$ cat config.mk
export PLATFORM = asap7
export DESIGN_NAME = mem_requester
export DESIGN_NICKNAME = d
export VERILOG_FILES = /design/src/rtl/mem_requester.sv
export SDC_FILE = /design/constraint.sdc
export NUM_CORES = 1
export LEC_CHECK = 0
export ABC_AREA = 1
export ABC_CLOCK_PERIOD_IN_PS = 310
export BUFFER_PORTS_ARGS = -buffer_cell BUFx2_ASAP7_75t_R
export CAP_MARGIN = 20
export CORE_ASPECT_RATIO = 1.1
export CORE_UTILIZATION = 55
export CORNER = TC
export DETAILED_ROUTE_END_ITERATION = 8
export PLACE_DENSITY = 0.92
export SYNTH_ARGS = -nofsm -noshare
export SYNTH_HDL_FRONTEND = slang
export SYNTH_SLANG_ARGS = --single-unit
$ cat constraint.sdc
# times in ps, capacitances in fF
create_clock -name clk -period 310 [get_ports clk]
set_input_delay 31 -clock clk [delete_from_list [all_inputs] [get_ports clk]]
set_output_delay 31 -clock clk [all_outputs]
set_load 0.5 [all_outputs]
$ cat src/rtl/mem_requester.sv
`default_nettype none
// ============================================================================
// Module      : mem_requester
// Description : Single-outstanding initiator for the memory request/busy
//               protocol. Takes read/write commands on a valid/ready port,
//               drives memReq/memWr/memAddr/memDataIn, watches memBusyOut and
//               returns one response per command (timeout -> rsp_err).
// Revision    : 1.0 - initial release
// ============================================================================
module mem_requester #(
  parameter int MEM_ADDR_SIZE = 32,
  parameter int MEM_WORD_SIZE = 8,
  parameter int TIMEOUT       = 64
) (
  input  logic                     clk,
  input  logic                     reset,
  // client command channel
  input  logic                     cmd_valid,
  output logic                     cmd_ready,
  input  logic                     cmd_wr,
  input  logic [MEM_ADDR_SIZE-1:0] cmd_addr,
  input  logic [MEM_WORD_SIZE-1:0] cmd_wdata,
  // client response channel
  output logic                     rsp_valid,
  input  logic                     rsp_ready,
  output logic [MEM_WORD_SIZE-1:0] rsp_rdata,
  output logic                     rsp_err,
  output logic [15:0]              txn_count,
  // memory port
  output logic                     memReq,
  output logic                     memWr,
  output logic [MEM_ADDR_SIZE-1:0] memAddr,
  output logic [MEM_WORD_SIZE-1:0] memDataIn,
  input  logic                     memBusyOut,
  input  logic [MEM_WORD_SIZE-1:0] memDataOut
);

  // Timer value at which the stalled transaction is abandoned.
  localparam logic [15:0] C_TIMER_LAST = 16'(TIMEOUT - 1);

  typedef enum logic [1:0] {
    S_IDLE = 2'd0,
    S_REQ  = 2'd1,
    S_WAIT = 2'd2,
    S_RESP = 2'd3
  } state_t;

  state_t                     state_q,       state_d;
  logic                       mem_req_q,     mem_req_d;
  logic                       mem_wr_q,      mem_wr_d;
  logic [MEM_ADDR_SIZE-1:0]   mem_addr_q,    mem_addr_d;
  logic [MEM_WORD_SIZE-1:0]   mem_data_in_q, mem_data_in_d;
  logic                       rsp_valid_q,   rsp_valid_d;
  logic [MEM_WORD_SIZE-1:0]   rsp_rdata_q,   rsp_rdata_d;
  logic                       rsp_err_q,     rsp_err_d;
  logic [15:0]                txn_count_q,   txn_count_d;
  logic [15:0]                timer_q,       timer_d;

  // State and datapath registers; reset also drops memReq asynchronously.
  always_ff @(posedge clk or posedge reset) begin
    if (reset) begin
      state_q       <= S_IDLE;
      mem_req_q     <= 1'b0;
      mem_wr_q      <= 1'b0;
      mem_addr_q    <= '0;
      mem_data_in_q <= '0;
      rsp_valid_q   <= 1'b0;
      rsp_rdata_q   <= '0;
      rsp_err_q     <= 1'b0;
      txn_count_q   <= 16'd0;
      timer_q       <= 16'd0;
    end else begin
      state_q       <= state_d;
      mem_req_q     <= mem_req_d;
      mem_wr_q      <= mem_wr_d;
      mem_addr_q    <= mem_addr_d;
      mem_data_in_q <= mem_data_in_d;
      rsp_valid_q   <= rsp_valid_d;
      rsp_rdata_q   <= rsp_rdata_d;
      rsp_err_q     <= rsp_err_d;
      txn_count_q   <= txn_count_d;
      timer_q       <= timer_d;
    end
  end

  // Next-state logic: issue, wait for busy high then low, respond, or time out.
  always_comb begin
    state_d       = state_q;
    mem_req_d     = mem_req_q;
    mem_wr_d      = mem_wr_q;
    mem_addr_d    = mem_addr_q;
    mem_data_in_d = mem_data_in_q;
    rsp_valid_d   = rsp_valid_q;
    rsp_rdata_d   = rsp_rdata_q;
    rsp_err_d     = rsp_err_q;
    txn_count_d   = txn_count_q;
    timer_d       = timer_q;

    case (state_q)
      S_IDLE: begin
        if (cmd_valid) begin
          mem_wr_d      = cmd_wr;
          mem_addr_d    = cmd_addr;
          mem_data_in_d = cmd_wdata;
          mem_req_d     = 1'b1;
          timer_d       = 16'd0;
          state_d       = S_REQ;
        end
      end

      S_REQ: begin
        timer_d = timer_q + 16'd1;
        // Seeing busy is only progress, not completion, so the timeout
        // still takes priority here; this keeps the equality test exact.
        if (timer_q == C_TIMER_LAST) begin
          mem_req_d   = 1'b0;
          rsp_valid_d = 1'b1;
          rsp_err_d   = 1'b1;
          rsp_rdata_d = '0;
          state_d     = S_RESP;
        end else if (memBusyOut) begin
          // Drop the strobe now so the memory never sees a second request.
          mem_req_d = 1'b0;
          state_d   = S_WAIT;
        end
      end

      S_WAIT: begin
        timer_d = timer_q + 16'd1;
        if (!memBusyOut) begin
          // Completion wins over a coincident timeout.
          rsp_valid_d = 1'b1;
          rsp_err_d   = 1'b0;
          rsp_rdata_d = mem_wr_q ? '0 : memDataOut;
          txn_count_d = txn_count_q + 16'd1;
          state_d     = S_RESP;
        end else if (timer_q == C_TIMER_LAST) begin
          mem_req_d   = 1'b0;
          rsp_valid_d = 1'b1;
          rsp_err_d   = 1'b1;
          rsp_rdata_d = '0;
          state_d     = S_RESP;
        end
      end

      S_RESP: begin
        if (rsp_ready) begin
          rsp_valid_d = 1'b0;
          state_d     = S_IDLE;
        end
      end

      default: state_d = S_IDLE;
    endcase
  end

  assign cmd_ready = (state_q == S_IDLE);
  assign rsp_valid = rsp_valid_q;
  assign rsp_rdata = rsp_rdata_q;
  assign rsp_err   = rsp_err_q;
  assign txn_count = txn_count_q;
  assign memReq    = mem_req_q;
  assign memWr     = mem_wr_q;
  assign memAddr   = mem_addr_q;
  assign memDataIn = mem_data_in_q;

endmodule
`default_nettype wire

==> results.yml, run 1 <==
sta:
  min_period_over_period_pct: 92.0
  slew_headroom_pct: 55.6
  fmax_ghz: 3.51
  tns_ps: 0
  fin_crit_ps: 285
  hold_slack_ps: 3.14
  finalMaxSlewViolations: 0
  clock_skew_ps: 4.94
  hold_viol: 0
  grt_setup_unrepaired: "false"
  worstMarginPinSlew_ps: 142
  setup_slack_ps: 24.7
  setup_viol: 0
floorplan:
  die_w_um: 12.3
  ioPinCount: 123
  core_area_um2: 114
  start_util_pct: 56.7
  fp.dieArea_um2: 165
  rows: 41
  die_h_um: 13.4
place:
  hpwl_um: 1010
  pre_cts_slack_ps: 31.8
  port_buffers: 122
  gp_congestion: 0.565
  dp_cells: 754
power_and_ir_drop:
  swShare_pct: 40.5
  power_frac_clock_pct: 13.3
  internal_power_uw: 908
  seqPwrFrac_pct: 38.7
  irDropWorstVdd_v: 0.0116
  p_total_mw: 1.53
  comb_power_share_pct: 48.0
  p_leak_nw: 60.4
  power_density_nw_per_um2: 17300
  p_switching_uw: 618
clock_tree:
  clock_path_buffers: 2
  cts_tree: "done"
  postCtsHoldBufs: 84
  clk_pin_slew_ps: 32
  numClockSinks: 86
  cts_buffers: 9
  cts_setup_buffers: 0
  worstSkewPairLatency_ps: 66
  clock-root-buffer: "BUFx4"
  ctsResizeCount: 0
  ctsHtreeMaxLevel: 3
setup_path:
  r2r_setup_slack_ps: 25
  crit_type: "reg2reg"
  worstSetupStartpointType: "flop"
  worstPathCellList: "INVx3 -> NOR2x2 -> NAND2x2 -> INVx4 -> NAND2x2 -> NOR2x2 -> AND2x2 -> XOR2x2"
  r2r-start: "state_q[0]$_DFFE_PP0P_"
  slowest_delay_ps: 84
  rr_worst_depth: 8
  crit_fanout: 6
  crit_slowest_cell: "DFFASRHQNx1"
  cp.arrival_ps: 334
  rr_endpoint: "txn_count[13]$_DFFE_PP0P_"
  worstPathRequired_ps: 359
  end_kind: "flop"
run_status:
  status: "finished, final reports clean"
synth:
  ys_seq_elements: 86
  async_flop_share_pct: 100
  synth_top_area_share_pct: 50.3
  synth_largest_area_cell: "DFFASRHQNx1"
  ys_types: 32
  yosys-top-cells-area: "DFFASRHQNx1, NOR2x1, AO21x1"
  yosysSeqAreaShare_pct: 50.3
  syn-cell-area_um2: 64.8
  avgSynthCellArea_um2: 0.137
  synth_warnings: 1
  synth_cells: 471
  synth_flop_cell: "DFFASRHQNx1"
global_routing:
  use_m2_pct: 21.5
  top_usage_layer: "M3"
  grt_usage_pct: 11.5
  grt_pass1_vias: 5090
  grt_util_m4_pct: 3.22
  grt_pass1_wl_um: 2430
  grt_max_degree: 44
  use_m3_pct: 25.5
  overflow: 0
final_layout:
  fin_nets: 829
  drive_gt1_share_pct: 36.5
  layout_commonest_cell: "BUFx2"
  final_cells: 862
  final_cell_mix: "BUFx2, INVx1, DFFASRHQNx1, TIEHIx1, NOR2x1"
  diodes: 0
  area_delta_synth_final_pct: 36.1
route:
  wirelength_um: 1570
  first_iter_violations: 134
  drt_pre_antenna_iters: 4
  vias: 5307
  avgViaCountPerCell: 6.16
  route.detailed.drc: 0
  routedWlPerCell_um: 1.82
  final_antenna_net_count: 0
hold_path:
  hp-class: "in2async"
job:
  max_cap_violations: 0
==> critical path, delay by kind of cell (launching register included) <==
| kind | cells | cell delay [ps] |
|---|---|---|
| buf+inv | 2 | 40 |
| xor+xnor | 1 | 31 |
| simple gates | 5 | 111 |
| flops | 1 | 84 |
==> cells in the mapped netlist, types with 2 or more instances <==
library cell  number
INVx1            102
DFFASRHQNx1       86
NOR2x1            68
AO21x1            53
NAND2x1           34
OAI21x1           23
AND2x2            16
XOR2x2            13
AND3x1            10
BUFx2             10
OR3x1              9
AOI21x1            5
AO32x1             4
NAND2x2            4
OA21x2             4
AND4x1             3
AO22x1             3
BUFx3              3
NAND3x1            3
AOI211x1           2
INVx2              2
NOR2x2             2
OR2x2              2
OR4x1              2
==> power by group through the flow <==
stage | logic (mW) | registers (mW) | clock network [mW]
floorplan | 0.514 | 0.575 | 0
global placement | 0.679 | 0.588 | 0
detailed placement | 0.692 | 0.593 | 0
CTS | 0.714 | 0.583 | 0.200
global route | 0.767 | 0.598 | 0.213
finish | 0.733 | 0.591 | 0.203
==> metal layers <==
layer | up-vias | wire length [um] | share of wire (%)
M7 | - | 0 | 0
M6 | 0 | 0 | 0
M5 | 0 | 113 | 7.2
M4 | 99 | 170 | 11
M3 | 406 | 856 | 55
M2 | 2844 | 428 | 27
M1 | 1958 | - | -
==> layout make-up <==
class / instances / area, um^2
Multi-Input combinational cell: 264 / 26.3
Tie cell: 86 / 3.76
Fill cell: 413 / 26.0
Clock buffer: 11 / 1.20
Inverter: 106 / 4.75
Tap cell: 82 / 2.39
Timing Repair Buffer: 222 / 16.5
Clock inverter: 5 / 0.714
Sequential cell: 86 / 32.6
==> flip-flops by register name, summed over array words and instances, names as in the netlist <==
| register | cells |
|---|---|
| txn_count | 16 |
| memWr | 1 |
| memReq | 1 |
| timer_q | 16 |
| rsp_valid | 1 |
| rsp_rdata | 8 |
| rsp_err | 1 |
| memAddr | 32 |
| state_q | 2 |
| memDataIn | 8 |
==> worst max path at each step <==
stage,from,to,slack (ps),depth (start not counted)
2_1_floorplan,state_q[0]$_DFFE_PP0P_,txn_count[13]$_DFFE_PP0P_,36,8
3_3_place_gp,state_q[0]$_DFFE_PP0P_,txn_count[13]$_DFFE_PP0P_,37,8
3_5_place_dp,state_q[0]$_DFFE_PP0P_,txn_count[13]$_DFFE_PP0P_,32,8
4_1_cts,state_q[0]$_DFFE_PP0P_,txn_count[13]$_DFFE_PP0P_,27,8
5_1_grt,state_q[0]$_DFFE_PP0P_,txn_count[13]$_DFFE_PP0P_,16,8
6_report,state_q[0]$_DFFE_PP0P_,txn_count[13]$_DFFE_PP0P_,25,8
==> cell families (layout without fill, tap and decap cells) <==
group | count (synthesis) | after routing | synth area share (%)
AO/OA/AOI/OAI | 96 | 96 | 15.2
XOR/XNOR | 15 | 15 | 3.74
buffers and inverters | 120 | 344 | 9.03
flip-flops | 86 | 86 | 50.3
other | 1 | 86 | 0.0676
AND/OR/NAND/NOR | 153 | 153 | 21.7
==> stage by stage <==
step	instance area (um^2)	util (%)
after floorplan	68.5	-
after global placement	79.5	69.7
after detailed placement	79.5	69.7
after CTS	87.6	76.7
after global routing	88.2	77.2
final	88.2	77.2
Power figures use the tool's default switching activity.
==> inputs of run 2 (changes only) <==
ABC_AREA = 0   (was 1)
CORE_UTILIZATION = 54   (was 55)
==> run 2 against run 1 <==
  * The flow now finishes with violations (negative hold slack)
  * Clock skew about the same
  * Sequential power shrank 3%
  * Sequential cell count stayed put
  * Cell count down 10%
  * Non-clock buffer count shrank 24
  * Clock power shrank 10%
  * First-iteration DRC count increased by 13%
  * Critical endpoint is now cmd_ready
==> results.yml, run 2 <==
global_routing:
  overflow: 0
  grt_pass1_vias: 4719
  grt_pass1_wl_um: 2290
  grt_max_degree: 87
  grt_usage_pct: 10.7
synth:
  synth_most_common_cell: "DFFASRHQNx1"
  async_flop_share_pct: 100
  syn-cell-area_um2: 62.1
  avgSynthCellArea_um2: 0.148
  synth_top_area_share_pct: 52.5
  synth_flop_cell: "DFFASRHQNx1"
  ys_types: 29
  synth_largest_area_cell: "DFFASRHQNx1"
  synthTopCellsByCount: "DFFASRHQNx1, INVx1, AO21x1"
  yosysSeqAreaShare_pct: 52.5
  synth_warnings: 1
  synth_cells: 420
  ys_seq_elements: 86
  yosys-top-cells-area: "DFFASRHQNx1, OA21x2, AO21x1"
setup_path:
  setup.worst_path.end: "cmd_ready"
  path_delay_family: "buffers and inverters"
  crit_slowest_cell: "DFFASRHQNx1"
  worstPathRequired_ps: 279
  startpoint: "state_q[1]$_DFFE_PP0P_"
  rr_worst_depth: 4
  worstPathCellList: "BUFx3 -> AND2x4 -> BUFx10 -> BUFx2"
  cp.arrival_ps: 267
  r2r_setup_slack_ps: 21
  path_buf_inv: 3
  crit_fanout: 37
  r2r-start: "state_q[1]$_DFFE_PP0P_"
  path_depth: 4
  crit_type: "reg2out"
  worstSetupStartpointType: "flop"
  rr_endpoint: "txn_count[11]$_DFFE_PP0P_"
  end_kind: "primary output"
  slowest_delay_ps: 64
floorplan:
  rows: 41
  die_w_um: 12.2
  core_area_um2: 112
  fp.dieArea_um2: 162
  ioPinCount: 123
  start_util_pct: 55.3
  die_h_um: 13.3
sta:
  slew_headroom_pct: 48.7
  min_period_over_period_pct: 96.0
  clock_skew_ps: 4.91
  hold_slack_ps: -0.304
  hold_viol: 6
  fin_crit_ps: 298
  grt_setup_unrepaired: "false"
  worstMarginPinSlew_ps: 164
  finalMaxSlewViolations: 0
  setup_slack_ps: 12.3
  tns_ps: 0
  fmax_ghz: 3.36
  setup_viol: 0
power_and_ir_drop:
  irDropWorstVdd_v: 0.0111
  power_density_nw_per_um2: 18200
  p_leak_nw: 55.1
  seqPwrFrac_pct: 38.2
  p_total_mw: 1.50
  internal_power_uw: 962
  power_frac_clock_pct: 12.1
  comb_power_share_pct: 49.7
  p_switching_uw: 540
  swShare_pct: 35.9
clock_tree:
  worstSkewPairLatency_ps: 64
  clock_path_buffers: 2
  cts_setup_buffers: 0
  ctsHtreeMaxLevel: 3
  clk_pin_slew_ps: 26
  cts_tree: "done"
  numClockSinks: 86
  cts_buffers: 9
  clock-root-buffer: "BUFx4"
place:
  hpwl_um: 946
  pre_cts_slack_ps: 26.3
  port_buffers: 122
  gp_congestion: 0.574
  dp_cells: 695
final_layout:
  drive_gt1_share_pct: 42.6
  largest_reg_flops: 32
  multi_input_area_um2: 24.2
  area_delta_synth_final_pct: 32.9
  diodes: 0
  fin_nets: 743
  final_cells: 774
  layout_commonest_cell: "BUFx2"
  register_area_um2: 32.6
  final_cell_mix: "BUFx2, DFFASRHQNx1, TIEHIx1"
  fill_cells: 464
route:
  wirelength_um: 1460
  avgViaCountPerCell: 6.60
  vias: 5107
  final_antenna_net_count: 0
  routedWlPerCell_um: 1.89
  drt_pre_antenna_iters: 4
  first_iter_violations: 152
  route.detailed.drc: 0
run_status:
  status: "finished with violations"
  violations: "negative hold slack"
hold_path:
  hp-class: "in2async"
job:
  max_cap_violations: 0
-- run 2: cell types whose count changed after synthesis, moves of 14 or more --
cell	before	now
NOR2x1	68	6
NAND2x1	34	9
OAI21x1	23	8
INVx1	102	76
OR5x1	0	14
OA21x2	4	50
-- run 2: worst min-delay path by stage --
stage	to	slack (ps)
after detailed placement	memDataIn[0]$_DFFE_PP0P_	58
after global routing	memAddr[14]$_DFFE_PP0P_	0.03
final	rsp_rdata[6]$_DFFE_PP0P_	-0.3
after CTS	memAddr[10]$_DFFE_PP0P_	2
after global placement	memDataIn[0]$_DFFE_PP0P_	58
after floorplan	memAddr[0]$_DFFE_PP0P_	42
-- run 2: worst reg2reg max path: cells and delay by family (launching register included) --
kind	cells	stage delay [ps]
simple gates	3	178
xor+xnor	1	32
flops	1	64
-- run 2: final cells by class --
type | count | area share, %
clock buffer | 11 | 1.45
clock inverter | 3 | 0.300
inverter | 76 | 4.04
multi-input combinational | 232 | 29.4
sequential | 86 | 39.5
tap | 82 | 2.89
tie | 86 | 4.55
timing repair buffer | 198 | 17.9
-- run 2: per-layer routing --
metal / global-route usage, % / wire [um] / up-vias
M6: 0 / 0 / 0
M1: - / - / 1856
M3: 23.5 / 804 / 478
M7: 0 / 0 / -
M4: 3.03 / 172 / 87
M5: 3.95 / 78 / 0
M2: 22.0 / 407 / 2686
-- run 2: per-stage QoR --
stage | util [%] | instance area [um^2]
2_1_floorplan | - | 65.9
3_3_place_gp | 67.9 | 76.3
3_5_place_dp | 67.9 | 76.3
4_1_cts | 72.4 | 81.4
5_1_grt | 73.5 | 82.6
6_report | 73.5 | 82.6
-- run 2: timing repair --
item	4_1_cts	5_1_grt
hold buffers	50	15
hold endpoints to repair	51	15
endpoints found under the setup margin	0	1
gates resized for setup	0	2
-- run 2: power by group through the flow --
stage | Sequential (mW) | Combinational, mW | Clock [mW]
6_report | 0.574 | 0.746 | 0.182
5_1_grt | 0.581 | 0.781 | 0.193
4_1_cts | 0.571 | 0.726 | 0.181
3_5_place_dp | 0.580 | 0.711 | 0
3_3_place_gp | 0.575 | 0.700 | 0
2_1_floorplan | 0.552 | 0.553 | 0
-- run 2: cells by family after synthesis --
group,share of synthesized area [%]
compound gates,21.6
xor+xnor,4.27
buf+inv,8.54
flops,52.5
other cells,0.0704
simple gates,13.0
==> inputs of run 3 (changes only) <==
CTS_BUF_LIST = BUFx16f_ASAP7_75t_R   (was unset)
GPL_ROUTABILITY_DRIVEN = 0   (was unset)
==> run 3 against run 2 <==
  * The flow now finishes without violations
  * Maximum frequency is 2.0% higher
  * Count of clock-buffer cells in the layout is 2 lower
  * Utilization is 2.7 points lower
  * Wire length is 12% lower
  * Clock skew is 1.4 ps lower
  * Die area stayed put
  * Cell count is 8.4% lower
  * Power is 8.2% higher
  * Critical path type unchanged
  * Critical endpoint unchanged
  * Largest cell class unchanged
  * Highest routed layer unchanged
==> results.yml, run 3 (synthesis results as in run 2) <==
global_routing:
  grt_pass1_vias: 4334
  grt_max_degree: 87
  overflow: 0
  grt_pass1_wl_um: 2110
  grt_usage_pct: 9.87
floorplan:
  die_w_um: 12.2
  fp.dieArea_um2: 162
  rows: 41
  start_util_pct: 55.3
  die_h_um: 13.3
  core_area_um2: 112
  ioPinCount: 123
clock_tree:
  ctsResizeCount: 0
  ctsHtreeMaxLevel: 3
  clock_path_buffers: 2
  numClockSinks: 86
  cts_tree: "done"
  cts_buffers: 9
  clock-root-buffer: "BUFx16f"
  clk_pin_slew_ps: 11
  postCtsHoldBufs: 0
  cts_setup_buffers: 0
  worstSkewPairLatency_ps: 47
power_and_ir_drop:
  irDropWorstVdd_v: 0.0108
  p_total_mw: 1.63
  p_leak_nw: 53.7
  power_density_nw_per_um2: 20400
place:
  port_buffers: 122
  pre_cts_slack_ps: 26.3
  hpwl_um: 946
hold_path:
  hp-class: "in2reg"
  min_path_cells: 2
  min_delay_worst_endpoint: "memAddr[30]$_DFFE_PP0P_"
  holdCritStartpoint: "cmd_addr[30]"
setup_path:
  rr_endpoint: "txn_count[11]$_DFFE_PP0P_"
  r2r_setup_slack_ps: 22
  crit_slowest_cell: "DFFASRHQNx1"
  cp.arrival_ps: 261
  crit_type: "reg2out"
  worstSetupStartpointType: "flop"
  worstPathRequired_ps: 279
  crit_fanout: 37
  path_buf_inv: 3
  end_kind: "primary output"
  r2r-start: "state_q[1]$_DFFE_PP0P_"
  slowest_delay_ps: 60
  worstPathCellList: "BUFx3 -> AND2x2 -> BUFx6f -> BUFx2"
  path_delay_family: "buffers and inverters"
  rr_worst_depth: 4
route:
  routedWlPerCell_um: 1.82
  final_antenna_net_count: 0
  avgViaCountPerCell: 6.68
  wirelength_um: 1290
  drt_pre_antenna_iters: 4
  vias: 4738
  route.detailed.drc: 0
  first_iter_violations: 175
final_layout:
  final_cell_mix: "BUFx2, DFFASRHQNx1, TIEHIx1"
  drive_gt1_share_pct: 36.5
  largest_reg_flops: 32
  layout_commonest_cell: "BUFx2"
  diodes: 0
  fin_nets: 678
  fin_util_pct: 70.8
  area_delta_synth_final_pct: 28.0
sta:
  setup_viol: 0
  hold_slack_ps: 7.35
  hold_viol: 0
  fin_crit_ps: 292
  grt_setup_unrepaired: "false"
  finalMaxSlewViolations: 0
  slew_headroom_pct: 51.4
  min_period_over_period_pct: 94.1
  clock_skew_ps: 3.46
  tns_ps: 0
  setup_slack_ps: 18.3
  worstMarginPinSlew_ps: 155
  fmax_ghz: 3.43
job:
  max_cap_violations: 0
run_status:
  status: "finished, final reports clean"
## run 3: changes by cell type in the layout (fill, tap and decap cells not counted), sizes merged
cell  change
INV       +2
BUF      -67
## run 3: per-stage QoR
step | cell area [um^2] | std cells
global route | 79.5 | 709
CTS | 79.5 | 709
global placement | 76.3 | 695
floorplan | 65.9 | 505
detailed placement | 76.3 | 695
finish | 79.5 | 709
## run 3: final cells by class
type,instances,area (um^2)
well taps,82,2.39
repair buffers,133,10.0
clock buffers,9,2.89
fillers,485,32.8
inverters,76,3.34
multi-input cells,232,24.2
clock inverters,5,0.350
flip-flops and latches,86,32.6
tie cells,86,3.76
## run 3: metal layers
| metal | global-route usage (%) | vias to the layer above | wire (um) |
|---|---|---|---|
| M7 | 0 | - | 0 |
| M6 | 0 | 0 | 0 |
| M5 | 4.37 | 0 | 73 |
| M4 | 2.81 | 91 | 151 |
| M3 | 20.5 | 413 | 680 |
| M2 | 20.9 | 2508 | 387 |
| M1 | - | 1726 | - |
## run 3: worst max path at each step
stage | slack [ps] | cells past startpoint | start | end
final | 18 | 4 | state_q[1]$_DFFE_PP0P_ | cmd_ready
after global routing | 14 | 4 | state_q[1]$_DFFE_PP0P_ | cmd_ready
after detailed placement | 26 | 4 | state_q[1]$_DFFE_PP0P_ | txn_count[11]$_DFFE_PP0P_
after global placement | 31 | 4 | state_q[1]$_DFFE_PP0P_ | txn_count[11]$_DFFE_PP0P_
after CTS | 24 | 4 | state_q[1]$_DFFE_PP0P_ | txn_count[11]$_DFFE_PP0P_
after floorplan | 29 | 6 | state_q[1]$_DFFE_PP0P_ | txn_count[12]$_DFFE_PP0P_
## run 3: worst reg2reg max path: stages (launching register included)
cell	delay, ps
DFFASRHQNx1	60
OR2x2	30
OR5x1	84
OR5x1	63
XNOR2x2	32
## run 3: report_power, final
group          internal (mW)  total (mW)  switching [mW]
Combinational          0.385       0.715           0.330
Clock                  0.205       0.334           0.130
Sequential             0.494       0.577          0.0830
Total                   1.08        1.63           0.543
